==> config.mk <==
export PLATFORM = asap7
export DESIGN_NAME = alm_mul_arbiter
export DESIGN_NICKNAME = d
export VERILOG_FILES = /design/src/rtl/alm_mul_arbiter.sv
export SDC_FILE = /design/constraint.sdc
export NUM_CORES = 1
export LEC_CHECK = 0
export BUFFER_PORTS_ARGS = -buffer_cell BUFx2_ASAP7_75t_R
export CAP_MARGIN = 20
export CORE_MARGIN = 0.5
export CORE_UTILIZATION = 25
export CORNER = WC
export CTS_CLUSTER_DIAMETER = 50
export DETAILED_ROUTE_END_ITERATION = 10
export GPL_TIMING_DRIVEN = 0
export PLACE_DENSITY = 0.51
export SKIP_CTS_REPAIR_TIMING = 1
export SYNTH_ARGS = -nofsm -noshare
export SYNTH_HDL_FRONTEND = slang
export SYNTH_SLANG_ARGS = --single-unit
==> constraint.sdc <==
# times in ps, capacitances in fF
create_clock -name clk -period 520 [get_ports clk]
set_input_delay 52 -clock clk [delete_from_list [all_inputs] [get_ports clk]]
set_output_delay 52 -clock clk [all_outputs]
set_load 0.5 [all_outputs]
==> src/rtl/alm_mul_arbiter.sv <==
// Round-robin arbiter + two-stage pipeline sharing one combinational ALM multiplier core between NREQ requesters.
// Latency: request handshake at edge k -> rsp_valid high after edge k+1 (no stall); one product per cycle sustained.
// Backpressure: rsp_ready low holds S2, then S1; req_ready drops to all-zero once both stages are full.
//
// Ports:
//   clk, rst_n                 clock, async active-low reset
//   req_valid/req_ready        per-requester operand handshake (req_ready one-hot or zero)
//   req_a, req_b               packed operands, requester i at [i*N +: N]
//   mul_a, mul_b, mul_result   registered operands to / combinational product from the core
//   rsp_valid/rsp_ready        tagged response handshake, with rsp_id and rsp_result
//   busy                       either pipeline stage occupied
// Optional feature macro: ALM_ARB_ZERO_SKIP_EN (force product to 0 when either operand is 0).
module alm_mul_arbiter #(
  parameter int N    = 16,
  parameter int NREQ = 4,
  parameter int IDW  = 2
) (
  input  logic                clk,
  input  logic                rst_n,
  input  logic [NREQ-1:0]     req_valid,
  output logic [NREQ-1:0]     req_ready,
  input  logic [NREQ*N-1:0]   req_a,
  input  logic [NREQ*N-1:0]   req_b,
  output logic [N-1:0]        mul_a,
  output logic [N-1:0]        mul_b,
  input  logic [2*N-1:0]      mul_result,
  output logic                rsp_valid,
  input  logic                rsp_ready,
  output logic [IDW-1:0]      rsp_id,
  output logic [2*N-1:0]      rsp_result,
  output logic                busy
);

  logic            s1_vld;
  logic [N-1:0]    s1_a;
  logic [N-1:0]    s1_b;
  logic [IDW-1:0]  s1_id;
  logic [IDW-1:0]  ptr;

  logic            s2_load;
  logic            s1_free;
  logic            gnt_vld;
  logic [IDW-1:0]  gnt_idx;
  logic [IDW-1:0]  cand;
  logic            hs;
  logic [N-1:0]    a_sel;
  logic [N-1:0]    b_sel;
  logic [2*N-1:0]  s2_dat;

  assign s2_load = s1_vld & (~rsp_valid | rsp_ready);
  assign s1_free = ~s1_vld | s2_load;

  // Scan from ptr upward; IDW-bit addition wraps modulo NREQ since NREQ is a power of two.
  always_comb begin
    gnt_vld = 1'b0;
    gnt_idx = ptr;
    cand    = ptr;
    for (int k = 0; k < NREQ; k++) begin
      cand = ptr + IDW'(k);
      if (!gnt_vld && req_valid[cand]) begin
        gnt_vld = 1'b1;
        gnt_idx = cand;
      end
    end
  end

  assign hs = s1_free & gnt_vld;

  always_comb begin
    req_ready = '0;
    if (hs) req_ready[gnt_idx] = 1'b1;
  end

  assign a_sel = req_a[gnt_idx*N +: N];
  assign b_sel = req_b[gnt_idx*N +: N];

  always_ff @(posedge clk or negedge rst_n) begin
    if (!rst_n) begin
      s1_vld     <= 1'b0;
      s1_a       <= '0;
      s1_b       <= '0;
      s1_id      <= '0;
      ptr        <= '0;
      rsp_valid  <= 1'b0;
      rsp_id     <= '0;
      rsp_result <= '0;
    end else begin
      if (hs) begin
        s1_vld <= 1'b1;
        s1_a   <= a_sel;
        s1_b   <= b_sel;
        s1_id  <= gnt_idx;
        ptr    <= gnt_idx + IDW'(1);
      end else if (s1_free) begin
        s1_vld <= 1'b0;
      end

      // A pop coinciding with s2_load is absorbed by the reload, so no bubble appears.
      if (s2_load) begin
        rsp_valid  <= 1'b1;
        rsp_id     <= s1_id;
        rsp_result <= s2_dat;
      end else if (rsp_ready) begin
        rsp_valid  <= 1'b0;
      end
    end
  end

`ifdef ALM_ARB_ZERO_SKIP_EN
  // The log-domain core has no leading one to find for a zero operand, so its output is meaningless there.
  logic s1_zero;

  always_ff @(posedge clk or negedge rst_n) begin
    if (!rst_n) begin
      s1_zero <= 1'b0;
    end else if (hs) begin
      s1_zero <= (a_sel == '0) | (b_sel == '0);
    end
  end

  assign s2_dat = s1_zero ? '0 : mul_result;
`else
  assign s2_dat = mul_result;
`endif

  assign mul_a = s1_a;
  assign mul_b = s1_b;
  assign busy  = s1_vld | rsp_valid;

endmodule

---- Word-level counts from Yosys, hierarchy flattened ----
Cells that the tools add are included.
W data, S select, Z words.
operators by class
  add/sub/neg operators ................... 4
  $lt $le $gt $ge ......................... 6
  shift operators ......................... 2
  multiplexer cells ....................... 22
  bitwise logic cells ..................... 7
  reduce and logical (&&, ||, !) cells .... 9
operator list
  kind                   count
  $shiftx A64 B7 Y16     2
  $lt A2 B3 Y1 const B   5
  $mux W1                13
  $bmux W1 S2            4
  $mux W2                3
  $add A2 B1 Y2 const B  2
  $add A2 B2 Y2 const B  2
  $logic_and A1 B1 Y1    4
  $mux W4                1
  $reduce_bool A2 Y1     2
  $logic_not A1 Y1       3
  $or A1 B1 Y1           3
  $and A1 B1 Y1          2
  $demux W1 S2           1
  $ge A2 B1 Y1 const B   1
  $not A1 Y1             2
word-level totals
  bits in registers ....................... 72
  input port bits ......................... 167
  logic and storage cells ................. 58

---- Logic depth before layout (Yosys ltp) ----
Gate-level depths: netlist of the first run.
  depth in word-level cells ............... 17
  gate-level depth with buffers ........... 9

---- Worst setup path after synthesis of the first run ----
OpenSTA, ideal clock, no wires.
  kind .................................... register to register
  start ................................... register ptr[0]
  end ..................................... register s1_a[10], in the netlist mul_a[10]
  library setup time ...................... 33.0 ps
  data arrival time ....................... 406.9 ps
  data required time ...................... 487.0 ps
  path slack .............................. 80.1 ps
  stages on the path, launching flop included .. 10
  buffers on the path ..................... 4
  clock period less this slack ............ 439.9 ps
  cell sequence ........................... DFFASRHQNx1 -> BUFx4f -> AO22x1 -> NAND2x1 -> BUFx3 -> BUFx3 -> AND3x1 -> AO21x1 -> OA211x2 -> BUFx3
on the way
  longest elaborated chain between the ends .. 13
  elaborated cells between the ends (all ways) .. 26
  those cells by class .................... add/sub (3); shift (1); mux (15); bitwise (1); reduce/logical (6)
RTL lines
  what                                                                    line  source
  start: declaration                                                      38    logic [IDW-1:0] ptr;
  start signal: assignment                                                93    ptr <= gnt_idx + IDW'(1);
  parallel branches: the longest is 13 deep, another holds $add A2 B1 Y2  --
  end signal: assignment                                                  90    s1_a <= a_sel;
  end: declaration                                                        35    logic [N-1:0] s1_a;
Several ways; the timed one is not identified. The select of a mux whose other input is x is not followed.
A chain may end at the register's enable or synchronous reset.

---- Worst setup path in the final report of the first run ----
  start ................................... register ptr[1]
  end ..................................... output req_ready[3]
on the way
  longest elaborated chain between the ends .. 17
  elaborated cells between the ends (all ways) .. 31
  those cells by class .................... add/sub (3); order compare (2); mux (18); bitwise (1); reduce/logical (7)
RTL lines
  what                                                                   line  source
  parallel branches: the longest is 16 deep, another holds $lt A2 B3 Y1  --
  $mux W4 (*)                                                            71    if (hs) req_ready[gnt_idx] = 1'b1;
  end: declaration                                                       21    output logic [NREQ-1:0] req_ready,
Every way passes the cells marked *. The select of a mux whose other input is x is not followed.

==> qor.txt, run 1 <==
cell area after layout - 99.35 um2
CTS buffer count - 9
Clock Pin Slew Worst Setup and Hold Paths - 39 ps
Initial Utilization - 25.50%
Setup crit start - ptr[1]
CTS tree - done
Slowest-stage cell, CP - DFFASRHQNx1
Avg Inst Size Synth - 0.1227 um2
root buffer cell - BUFx4
Hold Crit Class - input port to register
Primary FF master, synth - DFFASRHQNx1
Cell Chain, Critical Path - INVx1, OR3x1, AO32x1, OR2x6, BUFx12f, NOR2x2, BUFx3
Synth top area share - 40.38%
FF/Latch Area - 27.29 um2
Yosys reg bits - 72
XOR/XNOR Fraction of Synth Area - 0.2373%
Worst slew margin - 71.72%
via count - 6,390
largest area contributor in the netlist - DFFASRHQNx1
vias per cell - 6.045
fill cell count - 1,496
GPL Wtd Cong - 0.5407
R2R cell count - 10
largest family of logic cells by synthesized area - compound AO/OA/AOI/OAI gates
worst-skew pair later-pin latency - 94 ps
Total GRT Usage - 8.031%
Num Clock Sinks - 72
Post-synth top cells - 164 x AO21x1, 72 x DFFASRHQNx1, 72 x INVx1
CTS Buffer Depth - 2
final WL - 2.115 mm
first-pass GRT wire length - 3.030 mm
reg2reg start - ptr[1]
Worst setup endpoint - req_ready[3]
P&R area growth vs syn - 46.98%
WP data arrival - 454 ps
dpl cell area - 92.15 um2
P_leak - 1005 nW
Max-cap violations - 0
Setup Viol. Count Final - 0
Die Area - 304.2 um2
Peak supply drop - 1.938 mV
number of global-route vias before repair - 5,826
Adder-Cell Fraction of Synth Area - 0%
share of cells above drive strength 1 - 47.39%
Cells after Synth - 551
post-route clock period utilization - 97.30%
CP startpoint kind - register
# diodes - 0
DRC Markers - 0
PD cells - 6636 nW/um2
1st-iter DRT viols - 53
fin util - 37.48%
most instantiated library cell after synthesis - AO21x1
WL per Instance - 2.001 um
post-synthesis sequential area ratio - 40.38%
port buffer count - 237
post-synthesis simple-gate area fraction - 16.31%
required time worst endpoint - 468 ps
crit-path max FO - 4
fin nets - 1,099
Pins Over Slew Limit - 0
crit path capture type - primary output
Die Span X - 17.44 um
footprint of the multi-input gates - 30.90 um2
FFs w/ async S/R, synth - 100.0%
Worst Max-Slew Pin Slew - 90.48 ps
Tmin final - 506.0 ps
largest net degree at the start of global routing - 36
H-tree levels - 3
reg2reg end - mul_a[12]
Core ar. - 265.1 um2
Pre-Repair DR Iteration Count - 4
dpl hpwl - 1.601 mm
CP max stage delay - 107 ps
Chip Height - 17.44 um
RSZ-0062 raised after global routing - yes
num ports - 239
aggregate global routing overflow - 0
clock skew - 7.462 ps
Highest Clock Rate - 1976 MHz
Synth area leaders - DFFASRHQNx1 40%, AO21x1 21%, BUFx3 6.2%
Synthesis Warnings - 1
Final Hold Viols - 0
Final Power - 659.3 uW
post-synthesis cell area - 67.59 um2
post-route ant nets - 0
setup TNS - 0 ps
r2r setup slk - 23 ps
Worst Setup Path Type - register to primary output
std cell rows - 60
status - finished clean
Compound-Gate Fraction of Synth Area - 28.56%
Min Hold Slack - 9.769 ps
Yosys cell types - 28
where the power goes:
group / internal (mW) / switching [mW] / leakage [nW]
Sequential: 0.174 / 0.0149 / 182
Clock: 0.0412 / 0.0506 / 30.8
Combinational: 0.221 / 0.157 / 792
Total: 0.436 / 0.222 / 1010
registers in the layout (all words and copies together) (netlist names):
| signal | cells |
|---|---|
| rsp_id | 2 |
| rsp_valid | 1 |
| mul_a | 16 |
| rsp_result | 32 |
| s1_vld | 1 |
| ptr | 2 |
| mul_b | 16 |
| s1_id | 2 |
critical path, delay by kind of cell, from the launching register on:
kind	cells	cell delay [ps]
and+or+nand+nor	3	110
buffers and inverters	3	75
AOI/OAI and AO/OA	1	66
DFF	1	107
routing by layer:
| metal | GRT usage (%) | up-vias | routed length (um) |
|---|---|---|---|
| M1 | - | 2510 | - |
| M4 | 3.429 | 129 | 241 |
| M5 | 3.313 | 0 | 124 |
| M2 | 18.46 | 3314 | 810 |
| M7 | 0 | - | 0 |
| M6 | 0 | 0 | 0 |
| M3 | 14.55 | 437 | 939 |
cells in the final DEF, fill, tap and decap left out, drive strengths merged, types with 4 or more instances in the layout:
| master | netlist | routed |
|---|---|---|
| BUF | 76 | 386 |
| AO21 | 164 | 164 |
| NAND2 | 8 | 8 |
| OR3 | 36 | 36 |
| INV | 72 | 77 |
| AND3 | 32 | 32 |
| OA211 | 32 | 32 |
| AND2 | 4 | 4 |
| DFFASRHQN | 72 | 72 |
| NOR2 | 39 | 39 |
| TIEHI | 1 | 72 |
cell type report:
type                    count  share of cell area [%]
plain buffers              75                   7.088
clock buffers              11                   1.335
clock inverters             5                  0.4549
inverters                  72                   3.170
multi-input cells         330                   31.10
flip-flops and latches     72                   27.47
well taps                 120                   3.522
tie cells                  72                   3.170
repair buffers            300                   22.69
logic make-up after synthesis:
kind of cell / Yosys count
buf+inv: 148
xor+xnor: 1
other cells: 1
flops: 72
simple gates: 123
compound gates: 206
stage by stage:
stage	setup slack (ps)	instances
floorplan	80.14	622
global placement	38.57	979
detailed placement	38.60	981
CTS	-73.72	997
global route	-7.643	1057
finish	14.03	1057
worst min path at each step:
stage                         startpoint              to  cells after the start
final                     mul_result[15]  rsp_result[15]                      3
after global placement          s1_id[1]        s1_id[1]                      1
after global routing      mul_result[14]  rsp_result[14]                      3
after detailed placement           rst_n  rsp_result[11]                      1
after CTS                          rst_n  rsp_result[11]                      1
after floorplan                    rst_n        mul_a[0]                      0
No activity file was read; power rests on OpenSTA's default activity.
==> run 2, diff against run 1 <==
--- a/config.mk
+++ b/config.mk
@@ -8,12 +8,12 @@
 export BUFFER_PORTS_ARGS = -buffer_cell BUFx2_ASAP7_75t_R
 export CAP_MARGIN = 20
 export CORE_MARGIN = 0.5
-export CORE_UTILIZATION = 25
+export CORE_UTILIZATION = 49
 export CORNER = WC
 export CTS_CLUSTER_DIAMETER = 50
 export DETAILED_ROUTE_END_ITERATION = 10
 export GPL_TIMING_DRIVEN = 0
-export PLACE_DENSITY = 0.51
+export PLACE_DENSITY = 0.84
 export SKIP_CTS_REPAIR_TIMING = 1
 export SYNTH_ARGS = -nofsm -noshare
 export SYNTH_HDL_FRONTEND = slang
==> run 2 against run 1 <==
Register-to-register slack barely moved. Utilization rose by 34 points. Sequential cell count did not move. Clock skew fell by 1.9 ps. Non-clock buffer count fell by 12. Cell count fell by 4.4%.
==> qor.txt, run 2 (synthesized netlist as in run 1, its figures left out) <==
aggregate global routing overflow - 0 (unchanged)
WP data arrival - 452 ps (-2 ps)
largest net degree at the start of global routing - 31 (-14%)
Slowest-stage cell, CP - DFFASRHQNx1
Peak supply drop - 2.808 mV (+45%)
r2r setup slk - 23 ps (about the same)
# diodes - 0 (unchanged)
Num Clock Sinks - 72 (unchanged)
post-route clock period utilization - 96.97% (-0.33 points)
fin util - 71.57% (+34 points)
M4 wire len - 260 um (+7.9%)
Net Sw Frac - 32.81% (-0.88 points)
fill cell count - 714 (-52%)
via count - 6,545 (+2.4%)
Hold Crit Class - input port to asynchronous set/reset pin
Internal - 434.9 uW (-0.29%)
crit-path max FO - 9 (+5)
Logic pwr share - 56.2% (-1.2 points)
share of cells above drive strength 1 - 46.27% (-1.1 points)
Total GRT Usage - 13.27% (+5.2 points)
Core ar. - 135.4 um2 (-49%)
post-route ant nets - 0 (unchanged)
Die Area - 162.4 um2 (-47%)
H-tree levels - 3 (unchanged)
required time worst endpoint - 468 ps (about the same)
clock skew - 5.569 ps (-1.894 ps)
port buffer count - 237 (unchanged)
P&R area growth vs syn - 43.38%
PD cells - 6694 nW/um2 (+0.86%)
Worst slew margin - 65.02% (-6.7 points)
Setup Viol. Count Final - 0 (unchanged)
commonest non-fill, non-tap cell in the layout - BUFx2
crit path capture type - primary output
number of global-route vias before repair - 6,216 (+6.7%)
DRC Markers - 0 (unchanged)
WL per Instance - 1.826 um (-8.7%)
Cell Chain, Critical Path - OR3x2, AND2x4, NAND2x2, BUFx6f, NOR2x1, BUFx2
final WL - 1.846 mm (-13%)
Max-cap violations - 0 (unchanged)
Worst Slack Setup Final - 15.74 ps (+1.707 ps)
GPL Wtd Cong - 0.5757 (+6.5%)
Highest Clock Rate - 1983 MHz (+0.34%)
first-pass GRT wire length - 2.759 mm (-8.9%)
Pins Over Slew Limit - 0 (unchanged)
Top reg by flops - rsp_result
dpl hpwl - 1.405 mm (-12%)
vias per cell - 6.474 (+7.1%)
num ports - 239 (unchanged)
fin nets - 1,087 (-1.1%)
Chip Height - 12.74 um (-27%)
Clock Pin Slew Worst Setup and Hold Paths - 35 ps (-4 ps)
Worst Setup Path Type - register to primary output
CTS buffer count - 9 (unchanged)
M3 wire len - 909 um (-3.2%)
CTS tree - done
Worst setup endpoint - req_ready[1]
M2 WL - 577 um (-29%)
Initial Utilization - 49.91% (+24 points)
Final Hold Viols - 0 (unchanged)
Setup crit start - s1_vld
Sequential Power Share - 29.2% (+0.6 points)
Tmin final - 504.3 ps (-1.707 ps)
reg2reg start - ptr[0]
CP max stage delay - 115 ps (+8 ps)
std cell rows - 43 (-28%)
Worst Max-Slew Pin Slew - 111.9 ps (+21.44 ps)
max reg flops - 32 (unchanged)
root buffer cell - BUFx4
Clock Power Share - 14.5% (+0.6 points)
R2R cell count - 10 (unchanged)
reg2reg end - mul_a[1]
status - finished clean
1st-iter DRT viols - 101 (+91%)
post-place setup slack - 51.15 ps (+12.55 ps)
CP startpoint kind - register
most frequent cells in the layout - 306 x BUFx2, 164 x AO21x1, 72 x INVx1, 72 x DFFASRHQNx1, 72 x TIEHIx1
worst-skew pair later-pin latency - 93 ps (about the same)
net load switching power - 212.9 uW (-4.2%)
P_leak - 974.5 nW (-3.1%)
Die Span X - 12.74 um (-27%)
CTS Buffer Depth - 2 (unchanged)
Pre-Repair DR Iteration Count - 4 (unchanged)
[run 2: cell types whose count changed in the layout (fill, tap and decap cells not counted), moves of 2 or more]
cell     previous run  this run
NOR2x2              2         0
BUFx4f              1         3
NOR2x1             37        39
BUFx2             313       306
BUFx4              11         9
BUFx12f             2         0
BUFx8               0         3
BUFx6f              8         6
[run 2: critical path, delay by kind of cell, from the launching register on]
family	cells	cell delay (ps)
AND/OR/NAND/NOR	4	176
buffers and inverters	2	66
flip-flops	1	115
[run 2: worst min-delay path by stage]
stage,from,endpoint,slack [ps],cells past startpoint
after floorplan,rst_n,mul_a[0],24,0
after global placement,s1_id[1],s1_id[1],86,1
after detailed placement,rst_n,rsp_result[20],68,1
after CTS,rst_n,rsp_result[20],-42,1
after global routing,rst_n,rsp_id[1],1,3
final,rst_n,rsp_result[12],8,3
[run 2: power groups by stage]
stage	clock network [mW]	logic [mW]	registers, mW
after global routing	0.0994	0.381	0.191
after CTS	0.0951	0.348	0.191
after floorplan	0	0.258	0.191
after detailed placement	0	0.347	0.194
after global placement	0	0.341	0.193
final	0.0943	0.365	0.190
[run 2: metal layers]
layer	up-vias	GRT usage, %	share of wire, %
M5	0	5.345	5.4
M3	593	26.81	49
M2	3325	27.62	31
M7	-	0	0
M1	2486	-	-
M6	0	0	0
M4	141	5.557	14
[run 2: cell type report]
type                    instances  area (um2)  share of cell area [%]
repair buffers                290       21.74                   22.43
well taps                      86       2.508                   2.588
flip-flops and latches         72       27.29                   28.16
plain buffers                  73       6.459                   6.665
multi-input cells             330       30.71                   31.68
tie cells                      72       3.149                   3.250
inverters                      72       3.149                   3.250
clock buffers                  13       1.648                   1.700
clock inverters                 3      0.2624                  0.2708
[run 2: through the flow]
stage               hold WS [ps]  power (mW)  area (um2)  TNS, ps  cells
global placement           86.21      0.5346       90.48        0    945
detailed placement         68.03      0.5409       91.14        0    947
floorplan                  23.75      0.4491       70.70        0    622
CTS                       -42.50      0.6342       93.05   -181.9    963
global route               1.475      0.6719       96.91   -8.562   1011
finish                     8.160      0.6487       96.91        0   1011
==> run 3, diff against run 2 <==
--- a/config.mk
+++ b/config.mk
@@ -5,15 +5,16 @@
 export SDC_FILE = /design/constraint.sdc
 export NUM_CORES = 1
 export LEC_CHECK = 0
+export ABC_AREA = 1
 export BUFFER_PORTS_ARGS = -buffer_cell BUFx2_ASAP7_75t_R
 export CAP_MARGIN = 20
 export CORE_MARGIN = 0.5
-export CORE_UTILIZATION = 49
+export CORE_UTILIZATION = 52
 export CORNER = WC
 export CTS_CLUSTER_DIAMETER = 50
 export DETAILED_ROUTE_END_ITERATION = 10
 export GPL_TIMING_DRIVEN = 0
-export PLACE_DENSITY = 0.84
+export PLACE_DENSITY = 0.85
 export SKIP_CTS_REPAIR_TIMING = 1
 export SYNTH_ARGS = -nofsm -noshare
 export SYNTH_HDL_FRONTEND = slang
==> run 3 against run 2 <==
The flow now finishes with violations (negative setup slack). Sequential cell count unchanged. Worst setup slack worse by 180 ps. Register-to-register slack worse by 130 ps. Non-clock buffer count down 6. Global-route usage down 0.71 points. Die area up 14%. Sequential share of layout area down 5.0 points. Critical endpoint unchanged. Largest cell class unchanged. Highest routed layer unchanged.
==> qor.txt, run 3 <==
final WL - 1.985 mm (+7.5%)
largest family of logic cells by synthesized area - simple AND/OR/NAND/NOR gates
aggregate global routing overflow - 0 (unchanged)
root buffer cell - BUFx4
dpl hpwl - 1.508 mm (+7.3%)
port buffer count - 238 (+0.42%)
Die Span X - 13.62 um (+6.9%)
fin nets - 1,194 (+9.8%)
fin util - 75.82% (+4.2 points)
CP startpoint kind - register
Clock Pin Slew Worst Setup and Hold Paths - 38 ps (+2 ps)
post-place setup slack - -124.7 ps (-175.8 ps)
status - complete, but fails checks
Worst Slack Setup Final - -164.1 ps (-179.9 ps)
most instantiated library cell after synthesis - INVx1
M4 wire len - 230 um (-12%)
std cell rows - 46 (+7.0%)
Worst slew margin - 56.28% (-8.7 points)
Pins Over Slew Limit - 0 (unchanged)
Initial Utilization - 53.20% (+3.3 points)
r2r setup slk - -109 ps (-131 ps)
GPL Wtd Cong - 0.5904 (+2.6%)
post-route ant nets - 0 (unchanged)
Setup Viol. Count Final - 40 (+40)
# diodes - 0 (unchanged)
Primary FF master, synth - DFFASRHQNx1
first-pass GRT wire length - 2.929 mm (+6.2%)
Tmin final - 684.1 ps (+179.9 ps)
vias per cell - 6.232 (-3.7%)
DRC Markers - 0 (unchanged)
Cells after Synth - 636 (+15%)
num ports - 239 (unchanged)
post-synthesis sequential area ratio - 32.97% (-7.4 points)
share of cells above drive strength 1 - 45.35% (-0.92 points)
Avg Inst Size Synth - 0.1302 um2 (+6.1%)
grt peak-use layer - M2
Yosys reg bits - 72 (unchanged)
CTS tree - done
dpl cell area - 107.1 um2 (+17%)
XOR/XNOR Fraction of Synth Area - 0.3875% (+0.15 points)
M3 wire len - 956 um (+5.2%)
Num Clock Sinks - 72 (unchanged)
FFs w/ async S/R, synth - 100.0% (unchanged)
1st-iter DRT viols - 136 (+35%)
failing checks - negative setup slack
crit-path max FO - 6 (-3)
Top reg by flops - rsp_result
Synth area leaders - DFFASRHQNx1 33%, OAI21x1 11%, AOI21x1 9.6%
WL per Instance - 1.766 um (-3.3%)
Final Hold Viols - 0 (unchanged)
Hold Crit Class - input port to register
number of global-route vias before repair - 6,509 (+4.7%)
required time worst endpoint - 468 ps (about the same)
cell area after layout - 118.0 um2 (+22%)
M3 Usage GRT - 24.74% (-2.1 points)
via count - 7,005 (+7.0%)
Worst Setup Path Type - register to primary output
crit path capture type - primary output
Post-synth top cells - 86 x INVx1, 80 x NAND2x1, 78 x OAI21x1
post-route clock period utilization - 131.6% (+35 points)
Core ar. - 155.6 um2 (+15%)
CTS Buffer Depth - 2 (unchanged)
commonest non-fill, non-tap cell in the layout - BUFx2
Chip Height - 13.62 um (+6.9%)
Highest Clock Rate - 1462 MHz (-26%)
Adder-Cell Fraction of Synth Area - 0% (unchanged)
P&R area growth vs syn - 42.50%
M2 WL - 676 um (+17%)
clock skew - 7.329 ps (+1.761 ps)
Compound-Gate Fraction of Synth Area - 25.34% (-3.2 points)
Synthesis Warnings - 1 (unchanged)
Max-cap violations - 0 (unchanged)
largest net degree at the start of global routing - 28 (-9.7%)
Pre-Repair DR Iteration Count - 3 (-1)
H-tree levels - 3 (unchanged)
Total GRT Usage - 12.56% (-0.71 points)
max reg flops - 32 (unchanged)
most frequent cells in the layout - 289 x BUFx2, 81 x INVx1, 78 x OAI21x1
RSZ-0062 raised after global routing - yes
Min Hold Slack - 8.115 ps (-0.04550 ps)
Synth top area share - 32.97% (-7.4 points)
Worst Max-Slew Pin Slew - 139.9 ps (+27.98 ps)
post-synthesis simple-gate area fraction - 29.52% (+13 points)
Yosys cell types - 27 (-3.6%)
Die Area - 185.4 um2 (+14%)
worst-skew pair later-pin latency - 93 ps (about the same)
post-synthesis cell area - 82.79 um2 (+22%)
GRT M2 Usage - 28.64% (+1.0 points)
CTS buffer count - 9 (unchanged)
WP data arrival - 632 ps (+180 ps)
largest area contributor in the netlist - DFFASRHQNx1
GR Util M4 - 3.395% (-2.2 points)
[run 3: cell type report]
class | instances | area (um2)
fillers | 774 | 37.63
well taps | 92 | 2.683
repair buffers | 310 | 24.99
clock inverters | 3 | 0.2624
flip-flops and latches | 72 | 27.29
inverters | 87 | 3.951
clock buffers | 13 | 1.648
plain buffers | 47 | 7.217
multi-input cells | 428 | 46.77
tie cells | 72 | 3.149
[run 3: critical path: stages, from the launching register on]
cell and delay (ps):
DFFASRHQNx1 105, BUFx12 51, XOR2x2 64, OAI21x1 28, NAND2x2 38, NOR2x2 35, NAND3x2 44, NOR2x1 29
BUFx3 32, AOI21x1 22, BUFx6f 36, NAND3x2 17, INVx1 15, BUFx3 23
[run 3: worst paths after layout]
check,endpoint,start,cells after the start
worst min register to register,s1_id[1],s1_id[1],1
max in group asynchronous,rsp_result[6],rst_n,5
min in group asynchronous,mul_b[14],rst_n,4
worst min-delay path,mul_a[6],req_a[6],5
worst max-delay path,req_ready[1],ptr[0],13
worst max register to register,mul_a[1],ptr[0],13
[run 3: through the flow]
stage | TNS, ps | instances
5_1_grt | -4581 | 1124
3_3_place_gp | -3608 | 1037
2_1_floorplan | -2269 | 707
6_report | -3783 | 1124
3_5_place_dp | -3787 | 1039
4_1_cts | -4375 | 1055
[run 3: cell families (layout without fill, tap and decap cells)]
| group | Yosys count | after routing |
|---|---|---|
| XOR/XNOR | 2 | 2 |
| AO/OA/AOI/OAI | 185 | 185 |
| flip-flops | 72 | 72 |
| buffers and inverters | 135 | 460 |
| other | 1 | 72 |
| AND/OR/NAND/NOR | 241 | 241 |
[run 3: metal layers]
layer	vias to the layer above	part of all wire (%)
M2	3607	34
M6	0	0
M5	0	6.1
M4	152	12
M3	509	48
M7	-	0
M1	2737	-
Power of run 3 is left out: the tool's default activity adds up to more than one toggle a clock period on the data nets, which glitch-free logic cannot reach.
